`src/rtl/mem_port_arbiter_pkg.sv`:
```
// Shared pipeline package: memory arbiter state type and arbitration helper.
package mem_port_arbiter_pkg;

    typedef enum logic [1:0] {
        ARB_IDLE  = 2'd0,
        ARB_FETCH = 2'd1,
        ARB_DATA  = 2'd2
    } arb_state_t;

    localparam logic [3:0] FETCH_BYTEENABLE = 4'hF;
    localparam logic [31:0] PERF_COUNT_MAX  = 32'hFFFF_FFFF;

    // On a tie the port that did not win last time is chosen.
    function automatic arb_state_t arb_pick(input logic fetch_req, input logic data_req,
                                            input arb_state_t last_grant);
        arb_state_t pick;
        pick = ARB_IDLE;
        if (fetch_req && data_req) begin
            pick = (last_grant == ARB_DATA) ? ARB_FETCH : ARB_DATA;
        end else if (data_req) begin
            pick = ARB_DATA;
        end else if (fetch_req) begin
            pick = ARB_FETCH;
        end
        return pick;
    endfunction

endpackage

```
`src/rtl/mem_port_arbiter_perf_counter.sv`:
```
// Saturating 32-bit event counter used for arbiter performance statistics.
module mem_arb_perf_counter
    import mem_port_arbiter_pkg::*;
(
    input  logic        clk,
    input  logic        reset,
    input  logic        enable,
    output logic [31:0] count
);

    logic [31:0] count_q;

    always_ff @(posedge clk) begin
        if (reset) begin
            count_q <= 32'd0;
        end else if (enable && (count_q != PERF_COUNT_MAX)) begin
            count_q <= count_q + 32'd1;
        end
    end

    assign count = count_q;

endmodule

```
`src/rtl/mem_port_arbiter.sv`:
```
// Fetch/data arbiter onto one Avalon-style memory port.
// Optional perf counters are built when MEM_ARB_PERF_EN is defined.
module mem_port_arbiter
    import mem_port_arbiter_pkg::*;
(
    input  logic        clk,
    input  logic        reset,

    input  logic        if_req,
    input  logic [31:0] if_addr,
    output logic [31:0] if_rdata,
    output logic        if_ready,

    input  logic        d_read,
    input  logic        d_write,
    input  logic [31:0] d_addr,
    input  logic [3:0]  d_byteenable,
    input  logic [31:0] d_wdata,
    output logic [31:0] d_rdata,
    output logic        d_ready,

    output logic [31:0] avm_address,
    output logic        avm_read,
    output logic        avm_write,
    output logic [31:0] avm_writedata,
    output logic [3:0]  avm_byteenable,
    input  logic        avm_waitrequest,
    input  logic [31:0] avm_readdata,

    output logic        fetch_mem_sel
`ifdef MEM_ARB_PERF_EN
    ,
    output logic [31:0] perf_fetch_wait,
    output logic [31:0] perf_data_busy
`endif
);

    arb_state_t state_q, state_d;
    arb_state_t last_grant_q, last_grant_d;

    always_ff @(posedge clk) begin
        if (reset) begin
            state_q      <= ARB_IDLE;
            last_grant_q <= ARB_FETCH;
        end else begin
            state_q      <= state_d;
            last_grant_q <= last_grant_d;
        end
    end

    always_comb begin
        state_d        = state_q;
        last_grant_d   = last_grant_q;
        avm_read       = 1'b0;
        avm_write      = 1'b0;
        avm_address    = d_addr;
        avm_byteenable = d_byteenable;
        avm_writedata  = d_wdata;
        if_ready       = 1'b0;
        d_ready        = 1'b0;

        unique case (state_q)
            ARB_IDLE: begin
                state_d = arb_pick(if_req, d_read | d_write, last_grant_q);
                if (state_d != ARB_IDLE) begin
                    last_grant_d = state_d;
                end
            end
            ARB_FETCH: begin
                avm_read       = 1'b1;
                avm_address    = if_addr;
                avm_byteenable = FETCH_BYTEENABLE;
                if_ready       = ~avm_waitrequest;
                if (!avm_waitrequest) begin
                    state_d = ARB_IDLE;
                end
            end
            ARB_DATA: begin
                // A write wins when the requester raises both strobes.
                avm_write = d_write;
                avm_read  = d_read & ~d_write;
                d_ready   = ~avm_waitrequest;
                if (!avm_waitrequest) begin
                    state_d = ARB_IDLE;
                end
            end
            default: begin
                state_d = ARB_IDLE;
            end
        endcase
    end

    assign if_rdata      = avm_readdata;
    assign d_rdata       = avm_readdata;
    assign fetch_mem_sel = (state_q != ARB_DATA);

`ifdef MEM_ARB_PERF_EN
    mem_arb_perf_counter u_fetch_wait_ctr (
        .clk    (clk),
        .reset  (reset),
        .enable (if_req & ~if_ready),
        .count  (perf_fetch_wait)
    );

    mem_arb_perf_counter u_data_busy_ctr (
        .clk    (clk),
        .reset  (reset),
        .enable (state_q == ARB_DATA),
        .count  (perf_data_busy)
    );
`endif

endmodule

```
`config.mk`:
```
export PLATFORM = ihp-sg13g2
export DESIGN_NAME = mem_port_arbiter
export DESIGN_NICKNAME = d
export VERILOG_FILES = /design/src/rtl/mem_port_arbiter_pkg.sv /design/src/rtl/mem_port_arbiter_perf_counter.sv /design/src/rtl/mem_port_arbiter.sv
export SDC_FILE = /design/constraint.sdc
export NUM_CORES = 1
export LEC_CHECK = 0
export CORE_MARGIN = 25
export CORE_UTILIZATION = 40
export CTS_BUF_LIST = sg13g2_buf_16
export DETAILED_ROUTE_END_ITERATION = 12
export DONT_BUFFER_PORTS = 1
export PLACE_DENSITY = 0.5
export SYNTH_ARGS = -nofsm -noshare
export SYNTH_HDL_FRONTEND = slang
export SYNTH_SLANG_ARGS = --single-unit
```
`constraint.sdc`:
```
create_clock -name clk -period 1.5 [get_ports clk]
set_clock_uncertainty 0.2 [all_clocks]
set_input_delay 0 -clock clk [delete_from_list [all_inputs] [get_ports clk]]
set_output_delay 0 -clock clk [all_outputs]
set_load 0.01 [all_outputs]
```
# Word-level counts from Yosys, hierarchy flattened
# Index checks and enable logic that the tools add are counted.
[classes] add_sub_neg=0 n_mul=0 div_mod_pow=0 magnitude_cmp=0 n_eq_ne=5 n_shift=0 n_mux=13 n_bitwise=4 n_reduce_logical=5
[ops] cell="$mux W32" count=1
[ops] cell="$mux W2" count=5
[ops] cell="$eq A2 B2 Y1 const B" count=2
[ops] cell="$mux W1" count=4
[ops] cell="$mux W4" count=1
[ops] cell="$ne A2 B2 Y1 const B" count=2
[ops] cell="$pmux W2 S2" count=1
[ops] cell="$eq A2 B1 Y1 const B" count=1
[ops] cell="$logic_not A2 Y1" count=1
[ops] cell="$not A1 Y1" count=2
[ops] cell="$pmux W1 S2" count=1
[ops] cell="$reduce_and A2 Y1" count=1
[ops] cell="$reduce_bool A2 Y1" count=1
[ops] cell="$reduce_or A2 Y1" count=1
[ops] cell="$and A1 B1 Y1" count=1
[ops] cell="$logic_and A1 B1 Y1" count=1
[ops] cell="$or A1 B1 Y1" count=1
[word_totals] regBits=4 latchBits=0 ram_bits=0 mem_bits_ro=0 input_bits=138 output_inout_bits=137 mem_count=0

# Depth between registers and ports, before layout
# Gate-level depths: netlist of the first run.
[depth] word_depth=6 depth_mapped=4

# Least setup slack after synthesis of the first run
# OpenSTA, ideal clock, no wires.
[synth_timing] kind="flip-flop to flip-flop" from="register state_q[0]" to="register last_grant_q[0]" setup_ps=119 arrival_time_ps=561 path_slack_ps=621 path_stages_with_launch=4 n_path_buf=0 period_less_slack_ps=879 path_cell_list="dfrbpq_1 -> or2_1 -> or3_1 -> a21o_1"
[synth_via] elab_chain_len=2
[synth_lines] element="from (decl)" line_no="mem_port_arbiter.sv:38" source="arb_state_t state_q, state_d;"
[synth_lines] element="from (signal assigned)" line_no="mem_port_arbiter.sv:46" source="state_q <= state_d;"
[synth_lines] element="$logic_not A2 Y1" line_no="mem_port_arbiter.sv:62" source="unique case (state_q)"
[synth_lines] element="$reduce_and A2 Y1 (no source line)"
[synth_lines] element="to (signal assigned)" line_no="mem_port_arbiter.sv:47" source="last_grant_q <= last_grant_d;"
[synth_lines] element="to (decl)" line_no="mem_port_arbiter.sv:39" source="arb_state_t last_grant_q, last_grant_d;"
# No other way between the ends.
# A chain may end at the register's enable or synchronous reset.

# Final worst setup path of the first run
[layout_timing] from="register state_q[1]" to="output port avm_address[13]"
[layout_via] elab_chain_len=2
[layout_lines] element="$eq A2 B1 Y1" line_no="mem_port_arbiter.sv:62"
[layout_lines] element="$mux W32" line_no="mem_port_arbiter.sv:62"
[layout_lines] element="to (decl)" line_no="mem_port_arbiter.sv:22" source="output logic [31:0] avm_address,"
# No other way between the ends.

==> results.json, run 1 <==
{
  "outcome": "completed",
  "postCtsSetupBuffers": 0,
  "hpwlAfterDp_um": 5625,
  "synth-simple-area-share_pct": 10.92,
  "worst-setup-path-type": "flip-flop to output port",
  "dr_total_vias": 1338,
  "average_cell_area_after_synthesis_um2": 10.95,
  "clkPwrFrac_pct": 36.9,
  "cts_tree": "built",
  "seq_power_share_pct": 17.3,
  "antennaDiodeCount": 0,
  "min_clock_period_post_route_ns": 1.408,
  "route.antenna.remaining_nets": 0,
  "final.fill_count": 138,
  "final_hold_viols": 0,
  "comb_power_share_pct": 45.8,
  "first_pass_iters": 4,
  "xor_xnor_fraction_of_synth_area_pct": 0,
  "compound_gate_fraction_of_synth_area_pct": 4.094,
  "post_drt_via_cell_ratio": 6.027,
  "min_path_cells": 3,
  "nets": 362,
  "vdd_drop_max_mv": 6.103,
  "initial_utilization_pct": 42.80,
  "power.switching_uw": 227.2,
  "grt_start_max_net_pins": 9,
  "worst_setup_hold_path_clk_slew_ns": 0.02,
  "design.portCount": 275,
  "critical_path_at_ns": 1.21,
  "powerDensity_nw_per_um2": 262.5,
  "clockBufferDepth": 2,
  "dieArea_um2": 13980,
  "clock_insertion_delay_at_the_later_pin_of_the_skew_report_ns": 0.12,
  "netlist_instances": 170,
  "switching_share_pct": 24.21,
  "holdCritPathClass": "input pin to flip-flop",
  "maxClockFrequency_mhz": 710.2,
  "timing.max_slew.rel_slack_pct": 90.93,
  "whs_endpoint": "last_grant_q[0]",
  "timing.rr.end": "last_grant_q[1]",
  "sequential_cell_area_um2": 196.0,
  "crit_fanout": 8,
  "yosysUniqueCellTypes": 18,
  "critPathRequiredTime_ns": 1.30,
  "cp_slowest_stage_delay_ns": 0.43,
  "routed_wl_um": 13780,
  "post_drt_wl_per_cell_um": 62.05,
  "clock_sink_count": 4,
  "fp-row-count": 17,
  "cap_viol_max_count": 0,
  "crit_slowest_cell": "dlygate4sd3_1",
  "tns_ns": 0,
  "synth_seq_area_share_pct": 10.53,
  "p_int_uw": 711.0,
  "cts_max_level": 1,
  "synthMuxAreaShare_pct": 31.19,
  "antenna_found_initial": 1,
  "die_width_um": 118.2,
  "grtUsageTotal_pct": 10.72,
  "drive_gt1_share_pct": 2.703,
  "critical_path.endpoint_type": "output port",
  "synth-seq-cells": 4,
  "final-max-slew-violation-count": 0,
  "flow.area_growth_from_synthesis_pct": 92.01,
  "min_from": "d_write",
  "largest_family_of_logic_cells_by_synthesized_area": "buffers and inverters",
  "global_route.overflow_total": 0,
  "worst_r2r_startpoint": "state_q[0]",
  "fanout_violations": 0,
  "final_min_period_over_clock_period_pct": 93.87,
  "cts-buffers-inserted": 3,
  "global_route_wire_length_before_repair_um": 14650,
  "port_buffers": 0,
  "worstRegToRegCells": 4,
  "timing.critical_path.from_type": "flip-flop",
  "timing_worst_slew_pin_value_ns": 0.2275,
  "yosysWarnings": 1,
  "multi_input_area_um2": 860.0,
  "coreArea_um2": 4349,
  "synth_area_um2": 1862,
  "drt_iter0_markers": 96,
  "cell_chosen_for_the_clock_root": "buf_16",
  "die_y_um": 118.2,
  "timing.critical_path.cells": "nand2b_2 > buf_2 > mux2_1 > dlygate4sd3_1",
  "finalSetupViolCount": 0,
  "num_tap_cells": 0,
  "total_leakage_power_uw": 0.1089,
  "grt_setup_unrepaired": "no",
  "fin_hold_ws_ns": 0.02210,
  "grt_pass1_vias": 1110,
  "setup_slack_of_the_most_critical_reg_to_reg_path_ns": 0.22,
  "routabilityCongestion": 0.6568,
  "route.detailed.drc": 0
}
## worst max-delay path: cells and delay by family (launching register included)
family                 cells  cell delay, ns
AND/OR/NAND/NOR            1            0.12
multiplexers               1            0.18
flip-flops                 1            0.21
buffers and inverters      2            0.57
## flip-flops by register name (all words and copies together), names as in the netlist
register      cells
state_q           2
last_grant_q      2
## routing by layer
layer   GRT usage (%)  wire (µm)
Metal2          26.72       7262
Metal3          17.13       6066
Metal4         0.1336        432
Metal5              0         14
## power by group through the flow
stage	sequential [µW]	clock (µW)	combinational, µW
floorplan	162	0	193
global placement	163	0	127
detailed placement	164	0	128
CTS	163	349	349
global route	164	357	453
finish	163	346	430
## how the worst max path moves through the flow
stage	from	endpoint	slack (ns)	cells past startpoint
CTS	state_q[1]	avm_address[18]	0.04	5
global placement	state_q[1]	avm_address[0]	0.42	4
finish	state_q[1]	avm_address[13]	0.09	4
global route	state_q[1]	avm_address[8]	0.04	4
floorplan	state_q[0]	last_grant_q[0]	0.62	3
detailed placement	state_q[1]	avm_address[4]	0.37	4
## cell usage in the layout, fill, tap and decap left out
master / Yosys / final
nand2_1: 3 / 3
buf_1: 96 / 4
a21oi_1: 3 / 3
a21o_1: 1 / 1
dlygate4sd2_1: 0 / 1
nand2b_1: 5 / 5
nor2_1: 4 / 4
buf_16: 0 / 3
buf_2: 0 / 1
or2_1: 4 / 4
dlygate4sd3_1: 0 / 139
o21ai_1: 4 / 4
buf_4: 1 / 1
nand2b_2: 1 / 1
dfrbpq_1: 4 / 4
or3_1: 1 / 1
nand3b_1: 2 / 2
inv_1: 3 / 3
mux2_1: 32 / 32
nor2b_1: 2 / 2
tiehi: 1 / 4
## synth_stat cells (all sizes together)
| cell type | number | share of area (%) |
|---|---|---|
| mux2 | 32 | 31 |
| or3 | 1 | 0.68 |
| inv | 3 | 0.88 |
| nand3b | 2 | 1.4 |
| nor2b | 2 | 0.97 |
| nand2 | 3 | 1.2 |
| o21ai | 4 | 1.9 |
| or2 | 4 | 1.9 |
| buf | 100 | 42 |
| nand2b | 6 | 3.2 |
| tiehi | 1 | 0.39 |
| dfrbpq | 4 | 11 |
| a21o | 1 | 0.68 |
| nor2 | 4 | 1.6 |
| a21oi | 3 | 1.5 |
## layout make-up
| type | instances | area share (%) |
|---|---|---|
| timing repair buffer | 146 | 65.38 |
| sequential | 4 | 5.482 |
| clock buffer | 3 | 3.807 |
| multi-input combinational | 62 | 24.06 |
| inverter | 3 | 0.4569 |
| tie | 4 | 0.8122 |
## per-stage QoR
| step | utilization, % | instance area (µm²) | total power, µW | setup WS [ns] | cells |
|---|---|---|---|---|---|
| 2_1_floorplan | - | 1883 | 354.8 | 0.6205 | 173 |
| 5_1_grt | 82.19 | 3574 | 973.9 | 0.04130 | 222 |
| 4_1_cts | 67.46 | 2934 | 860.5 | 0.03803 | 183 |
| 3_3_place_gp | 26.41 | 1149 | 289.8 | 0.4175 | 79 |
| 3_5_place_dp | 26.41 | 1149 | 291.7 | 0.3680 | 79 |
| 6_report | 82.19 | 3574 | 938.3 | 0.09193 | 222 |
## cell families (layout without fill, tap and decap cells)
logic type / count (synthesis) / in the layout
buffers and inverters: 103 / 152
DFF: 4 / 4
and+or+nand+nor: 22 / 22
muxes: 32 / 32
AOI/OAI and AO/OA: 8 / 8
other: 1 / 4
## repair_timing
| item | in CTS | in global routing |
|---|---|---|
| hold buffers | 101 | 39 |
| gates resized for setup | 0 | 2 |
| endpoints found under the hold margin | 140 | 25 |
| setup endpoints to repair | 0 | 1 |
Power figures use the tool's default switching activity.
==> run 2: changes to the inputs <==
Settings changed: CELL_PAD_IN_SITES_DETAIL_PLACEMENT set to 0, CELL_PAD_IN_SITES_GLOBAL_PLACEMENT set to 1, CORE_UTILIZATION 40 to 38, PLACE_DENSITY 0.5 to 0.84.
==> run 2 against run 1 <==
Via count up 1.6%. Cell count unchanged. Worst hold slack improved by 0.0073 ns. Largest cell class unchanged.
==> results.json, run 2 (same netlist as run 1, synthesis figures left out) <==
{
  "initial_utilization_pct": 39.58,
  "fp-row-count": 18,
  "mostFrequentLayoutCell": "dlygate4sd3_1",
  "worst_slack_ns": 0.05521,
  "worstRegToRegCells": 4,
  "antenna_found_initial": 0,
  "worst_r2r_startpoint": "state_q[0]",
  "min_path_cells": 3,
  "global_route_wire_length_before_repair_um": 14690,
  "route.detailed.drc": 0,
  "final-max-slew-violation-count": 0,
  "total_metal3_wirelength_after_detailed_routing_um": 6248,
  "total_leakage_power_uw": 0.1332,
  "clock_insertion_delay_at_the_later_pin_of_the_skew_report_ns": 0.12,
  "coreArea_um2": 4703,
  "fin_hold_ws_ns": 0.02938,
  "outcome": "completed",
  "dr_total_vias": 1359,
  "post_layout_nonfiller_instances": 222,
  "final_min_period_over_clock_period_pct": 96.32,
  "routed_wl_um": 13930,
  "critPathRequiredTime_ns": 1.30,
  "place_ws_ns": 0.3386,
  "min_from": "d_write",
  "cts-buffers-inserted": 3,
  "min_clock_period_post_route_ns": 1.445,
  "largest_registers": "last_grant_q x2, state_q x2",
  "powerDensity_nw_per_um2": 263.7,
  "port_buffers": 0,
  "grtUsageTotal_pct": 10.57,
  "route.antenna.remaining_nets": 0,
  "cts_tree": "built",
  "timing_worst_slew_pin_value_ns": 0.2233,
  "worst-setup-path-type": "flip-flop to output port",
  "drt_iter0_markers": 105,
  "fanout_violations": 0,
  "cell_chosen_for_the_clock_root": "buf_16",
  "cap_viol_max_count": 0,
  "die_y_um": 120.0,
  "worst_setup_hold_path_clk_slew_ns": 0.02,
  "cts_max_level": 1,
  "maxClockFrequency_mhz": 692.1,
  "die_width_um": 120.0,
  "grt_start_max_net_pins": 9,
  "postCtsSetupBuffers": 0,
  "vdd_drop_max_mv": 6.761,
  "post_drt_via_cell_ratio": 6.122,
  "flow.area_growth_from_synthesis_pct": 92.11,
  "final_hold_viols": 0,
  "clock_sink_count": 4,
  "nets": 362,
  "grt_pass1_vias": 1114,
  "antennaDiodeCount": 0,
  "num_tap_cells": 0,
  "post_drt_wl_per_cell_um": 62.76,
  "final.fill_count": 152,
  "hpwlAfterDp_um": 5936,
  "timing.critical_path.from_type": "flip-flop",
  "global_route.overflow_total": 0,
  "timing.rr.end": "last_grant_q[1]",
  "first_pass_iters": 4,
  "critical_path_at_ns": 1.24,
  "design.portCount": 275,
  "metal4_length_um": 674,
  "dieArea_um2": 14400,
  "route.layer.metal2.wl_um": 7009,
  "setup_slack_of_the_most_critical_reg_to_reg_path_ns": 0.20,
  "clockBufferDepth": 2,
  "tns_ns": 0,
  "crit_fanout": 7,
  "routabilityCongestion": 0.6282,
  "whs_endpoint": "last_grant_q[0]",
  "timing.max_slew.rel_slack_pct": 91.09,
  "layout_common_cells": "dlygate4sd3_1, mux2_1, nand2b_1",
  "place_inst": 79,
  "finalSetupViolCount": 0,
  "holdCritPathClass": "input pin to flip-flop",
  "drive_gt1_share_pct": 2.703,
  "critical_path.endpoint_type": "output port"
}
==> run 2: how the worst max path moves through the flow <==
| stage | slack (ns) | from | end |
|---|---|---|---|
| global route | -0.002 | state_q[1] | avm_address[11] |
| CTS | 0.09 | state_q[1] | avm_address[23] |
| global placement | 0.39 | state_q[1] | avm_address[19] |
| detailed placement | 0.34 | state_q[1] | avm_address[26] |
| floorplan | 0.62 | state_q[0] | last_grant_q[0] |
| finish | 0.06 | state_q[1] | avm_address[11] |
==> run 2: power by group <==
group | internal, µW | switching [µW]
Sequential | 157 | 6.61
Clock | 290 | 58.1
Combinational | 265 | 167
==> run 2: metrics by stage <==
step                cell area [µm²]  total power (µW)  utilization [%]
global route                   3576             973.3            76.04
detailed placement             1149             292.8            24.42
finish                         3576             942.9            76.04
global placement               1149             289.3            24.42
floorplan                      1883             354.8                -
CTS                            2934             864.2            62.38
==> run 2: critical path: stages, from the launching register on <==
cell           delay (ns)
dfrbpq_1             0.22
nand2b_2             0.14
buf_2                0.14
mux2_1               0.18
dlygate4sd3_1        0.44
==> run 2: what timing repair did <==
item,4_1_cts,5_1_grt
setup endpoints to repair,0,3
endpoints found under the hold margin,140,25
hold buffers,101,39
resized for setup,0,1
==> run 2: area by class of cell <==
class,count,area (µm²),share of cell area (%)
clock buffers,3,136.1,3.805
inverters,3,16.33,0.4566
multi-input cells,62,860.0,24.05
flip-flops and latches,4,196.0,5.479
tie cells,4,29.03,0.8118
repair buffers,146,2339,65.40
==> run 2: per-layer routing <==
layer | track usage (%) | part of all wire [%] | up-vias
Metal1 | - | - | 554
Metal2 | 27.11 | 50 | 734
Metal3 | 16.30 | 45 | 71
Metal4 | 0.1991 | 4.8 | 0
Metal5 | 0 | 0 | -
==> run 3: changes to the inputs <==
Settings changed: CORE_UTILIZATION 38 to 35, PLACE_DENSITY 0.84 to 0.78.
Clock period 1.5 ns to 1.6 ns, I/O delays scaled along.
==> run 3 against run 2 <==
Clock power decreased by 8.0%. Sequential power decreased by 6%. First-iteration DRC count decreased by 24%. Critical endpoint is now avm_address[20]. Sequential share of layout area about the same. Power decreased by 5.1%. Via count increased by 5.2%. Worst hold slack got worse by 0.0079 ns. Worst setup slack got worse by 0.036 ns. Flip-flop and latch count unchanged.
==> results.json, run 3 (same netlist as run 1, synthesis figures left out) <==
{
  "outcome": "completed",
  "routabilityCongestion": 0.7294,
  "coreArea_um2": 4932,
  "critical_path_at_ns": 1.38,
  "crit_slowest_cell": "dlygate4sd3_1",
  "timing.rr.end": "last_grant_q[1]",
  "vdd_drop_max_mv": 3.274,
  "total_metal3_wirelength_after_detailed_routing_um": 7072,
  "clockBufferDepth": 2,
  "num_tap_cells": 0,
  "worstRegToRegCells": 4,
  "flow.area_growth_from_synthesis_pct": 93.28,
  "route.antenna.remaining_nets": 0,
  "maxClockFrequency_mhz": 632.8,
  "clock_sink_count": 4,
  "layout_common_cells": "dlygate4sd3_1, mux2_1, buf_1, nand2b_1",
  "route.detailed.drc": 0,
  "worstPathBufferInverterCount": 3,
  "min_clock_period_post_route_ns": 1.580,
  "timing.critical_path.from_type": "flip-flop",
  "final_hold_viols": 0,
  "final_min_period_over_clock_period_pct": 98.77,
  "grtUsageTotal_pct": 11.29,
  "largest_registers": "last_grant_q x2, state_q x2",
  "setup_slack_of_the_most_critical_reg_to_reg_path_ns": 0.30,
  "hpwlAfterDp_um": 6896,
  "worst_setup_hold_path_clk_slew_ns": 0.02,
  "cts_tree": "built",
  "min_path_cells": 3,
  "die_y_um": 122.9,
  "clock_insertion_delay_at_the_later_pin_of_the_skew_report_ns": 0.12,
  "fp-row-count": 18,
  "critPathRequiredTime_ns": 1.40,
  "crit_fanout": 8,
  "global_route.overflow_total": 0,
  "layout.cell_area.non_filler_um2": 3598,
  "finalSetupViolCount": 0,
  "port_buffers": 0,
  "drt_iter0_markers": 80,
  "design.portCount": 275,
  "maxUsedRoutingLayer": "Metal5",
  "metal4_length_um": 733,
  "initial_utilization_pct": 37.75,
  "dr_total_vias": 1429,
  "critical_path.endpoint_type": "output port",
  "drive_gt1_share_pct": 3.111,
  "postPlaceCellArea_um2": 1156,
  "place_inst": 80,
  "multi_input_area_um2": 860.0,
  "cp.depth": 5,
  "grt_start_max_net_pins": 9,
  "mostFrequentLayoutCell": "dlygate4sd3_1",
  "powerDensity_nw_per_um2": 248.8,
  "fanout_violations": 0,
  "cp_slowest_stage_delay_ns": 0.44,
  "global_route_wire_length_before_repair_um": 16620,
  "cts_max_level": 1,
  "final.fill_count": 192,
  "worst-setup-path-type": "flip-flop to output port",
  "post_layout_nonfiller_instances": 225,
  "timing.critical_path.cells": "nand2b_2 > buf_2 > buf_1 > mux2_1 > dlygate4sd3_1",
  "final-max-slew-violation-count": 0,
  "route.layer.metal2.wl_um": 7639,
  "first_pass_iters": 4,
  "timing.max_slew.rel_slack_pct": 89.71,
  "nets": 365,
  "post_drt_wl_per_cell_um": 68.78,
  "holdCritPathClass": "input pin to flip-flop",
  "critical-path-top-delay-family": "buffers and inverters",
  "cts-buffers-inserted": 3,
  "whs_endpoint": "last_grant_q[0]",
  "total_leakage_power_uw": 0.1421,
  "sequential_cell_area_um2": 196.0,
  "antennaDiodeCount": 0,
  "antenna_found_initial": 1,
  "min_from": "d_write",
  "die_width_um": 122.9,
  "timing_worst_slew_pin_value_ns": 0.2580,
  "cell_chosen_for_the_clock_root": "buf_16",
  "post_drt_via_cell_ratio": 6.351,
  "cap_viol_max_count": 0,
  "routed_wl_um": 15480,
  "dieArea_um2": 15110,
  "worst_r2r_startpoint": "state_q[0]",
  "finish.utilization_pct": 72.96,
  "grt_pass1_vias": 1136
}
run 3: worst max-delay path by stage:
stage | start | end
after floorplan | state_q[0] | last_grant_q[0]
after global placement | state_q[1] | avm_address[27]
after detailed placement | state_q[1] | avm_address[24]
after CTS | state_q[1] | avm_address[17]
after global routing | state_q[1] | avm_address[20]
final | state_q[1] | avm_address[20]
run 3: report_power, final:
group,internal (µW),total [µW],switching (µW)
clock,271,320,48.3
sequential,147,153,5.87
combinational,255,423,168
total,673,895,222
run 3: metrics by stage:
stage	TNS, ns	worst slack (ns)	hold WS (ns)	power [µW]
2_1_floorplan	0	0.7205	-0.1624	332.6
3_3_place_gp	0	0.4725	-0.2000	273.0
3_5_place_dp	0	0.4152	-0.2000	275.6
4_1_cts	0	0.01671	-0.08768	808.6
5_1_grt	-0.04761	-0.02441	0.03969	919.2
6_report	0	0.01970	0.02152	895.2
run 3: repair_timing:
item / 4_1_cts / 5_1_grt
gates resized for setup: 0 / 3
setup buffers: 0 / 2
hold endpoints to repair: 140 / 22
hold buffers: 101 / 39
setup endpoints to repair: 0 / 4
run 3: tightest hold or removal path, cell delays in order:
cell and delay [ns]:
nor2_1 0.03, or3_1 0.16, a21o_1 0.11
run 3: metal layers:
metal,vias to the layer above,track usage [%]
Metal2,788,26.52
Metal4,8,1.969
Metal1,561,-
Metal5,-,0.07004
Metal3,72,17.78
run 3: layout make-up:
type / count / share of cell area [%]
repair buffers: 149 / 65.61
multi-input cells: 62 / 23.90
clock buffers: 3 / 3.782
inverters: 3 / 0.4539
tie cells: 4 / 0.8069
flip-flops and latches: 4 / 5.446
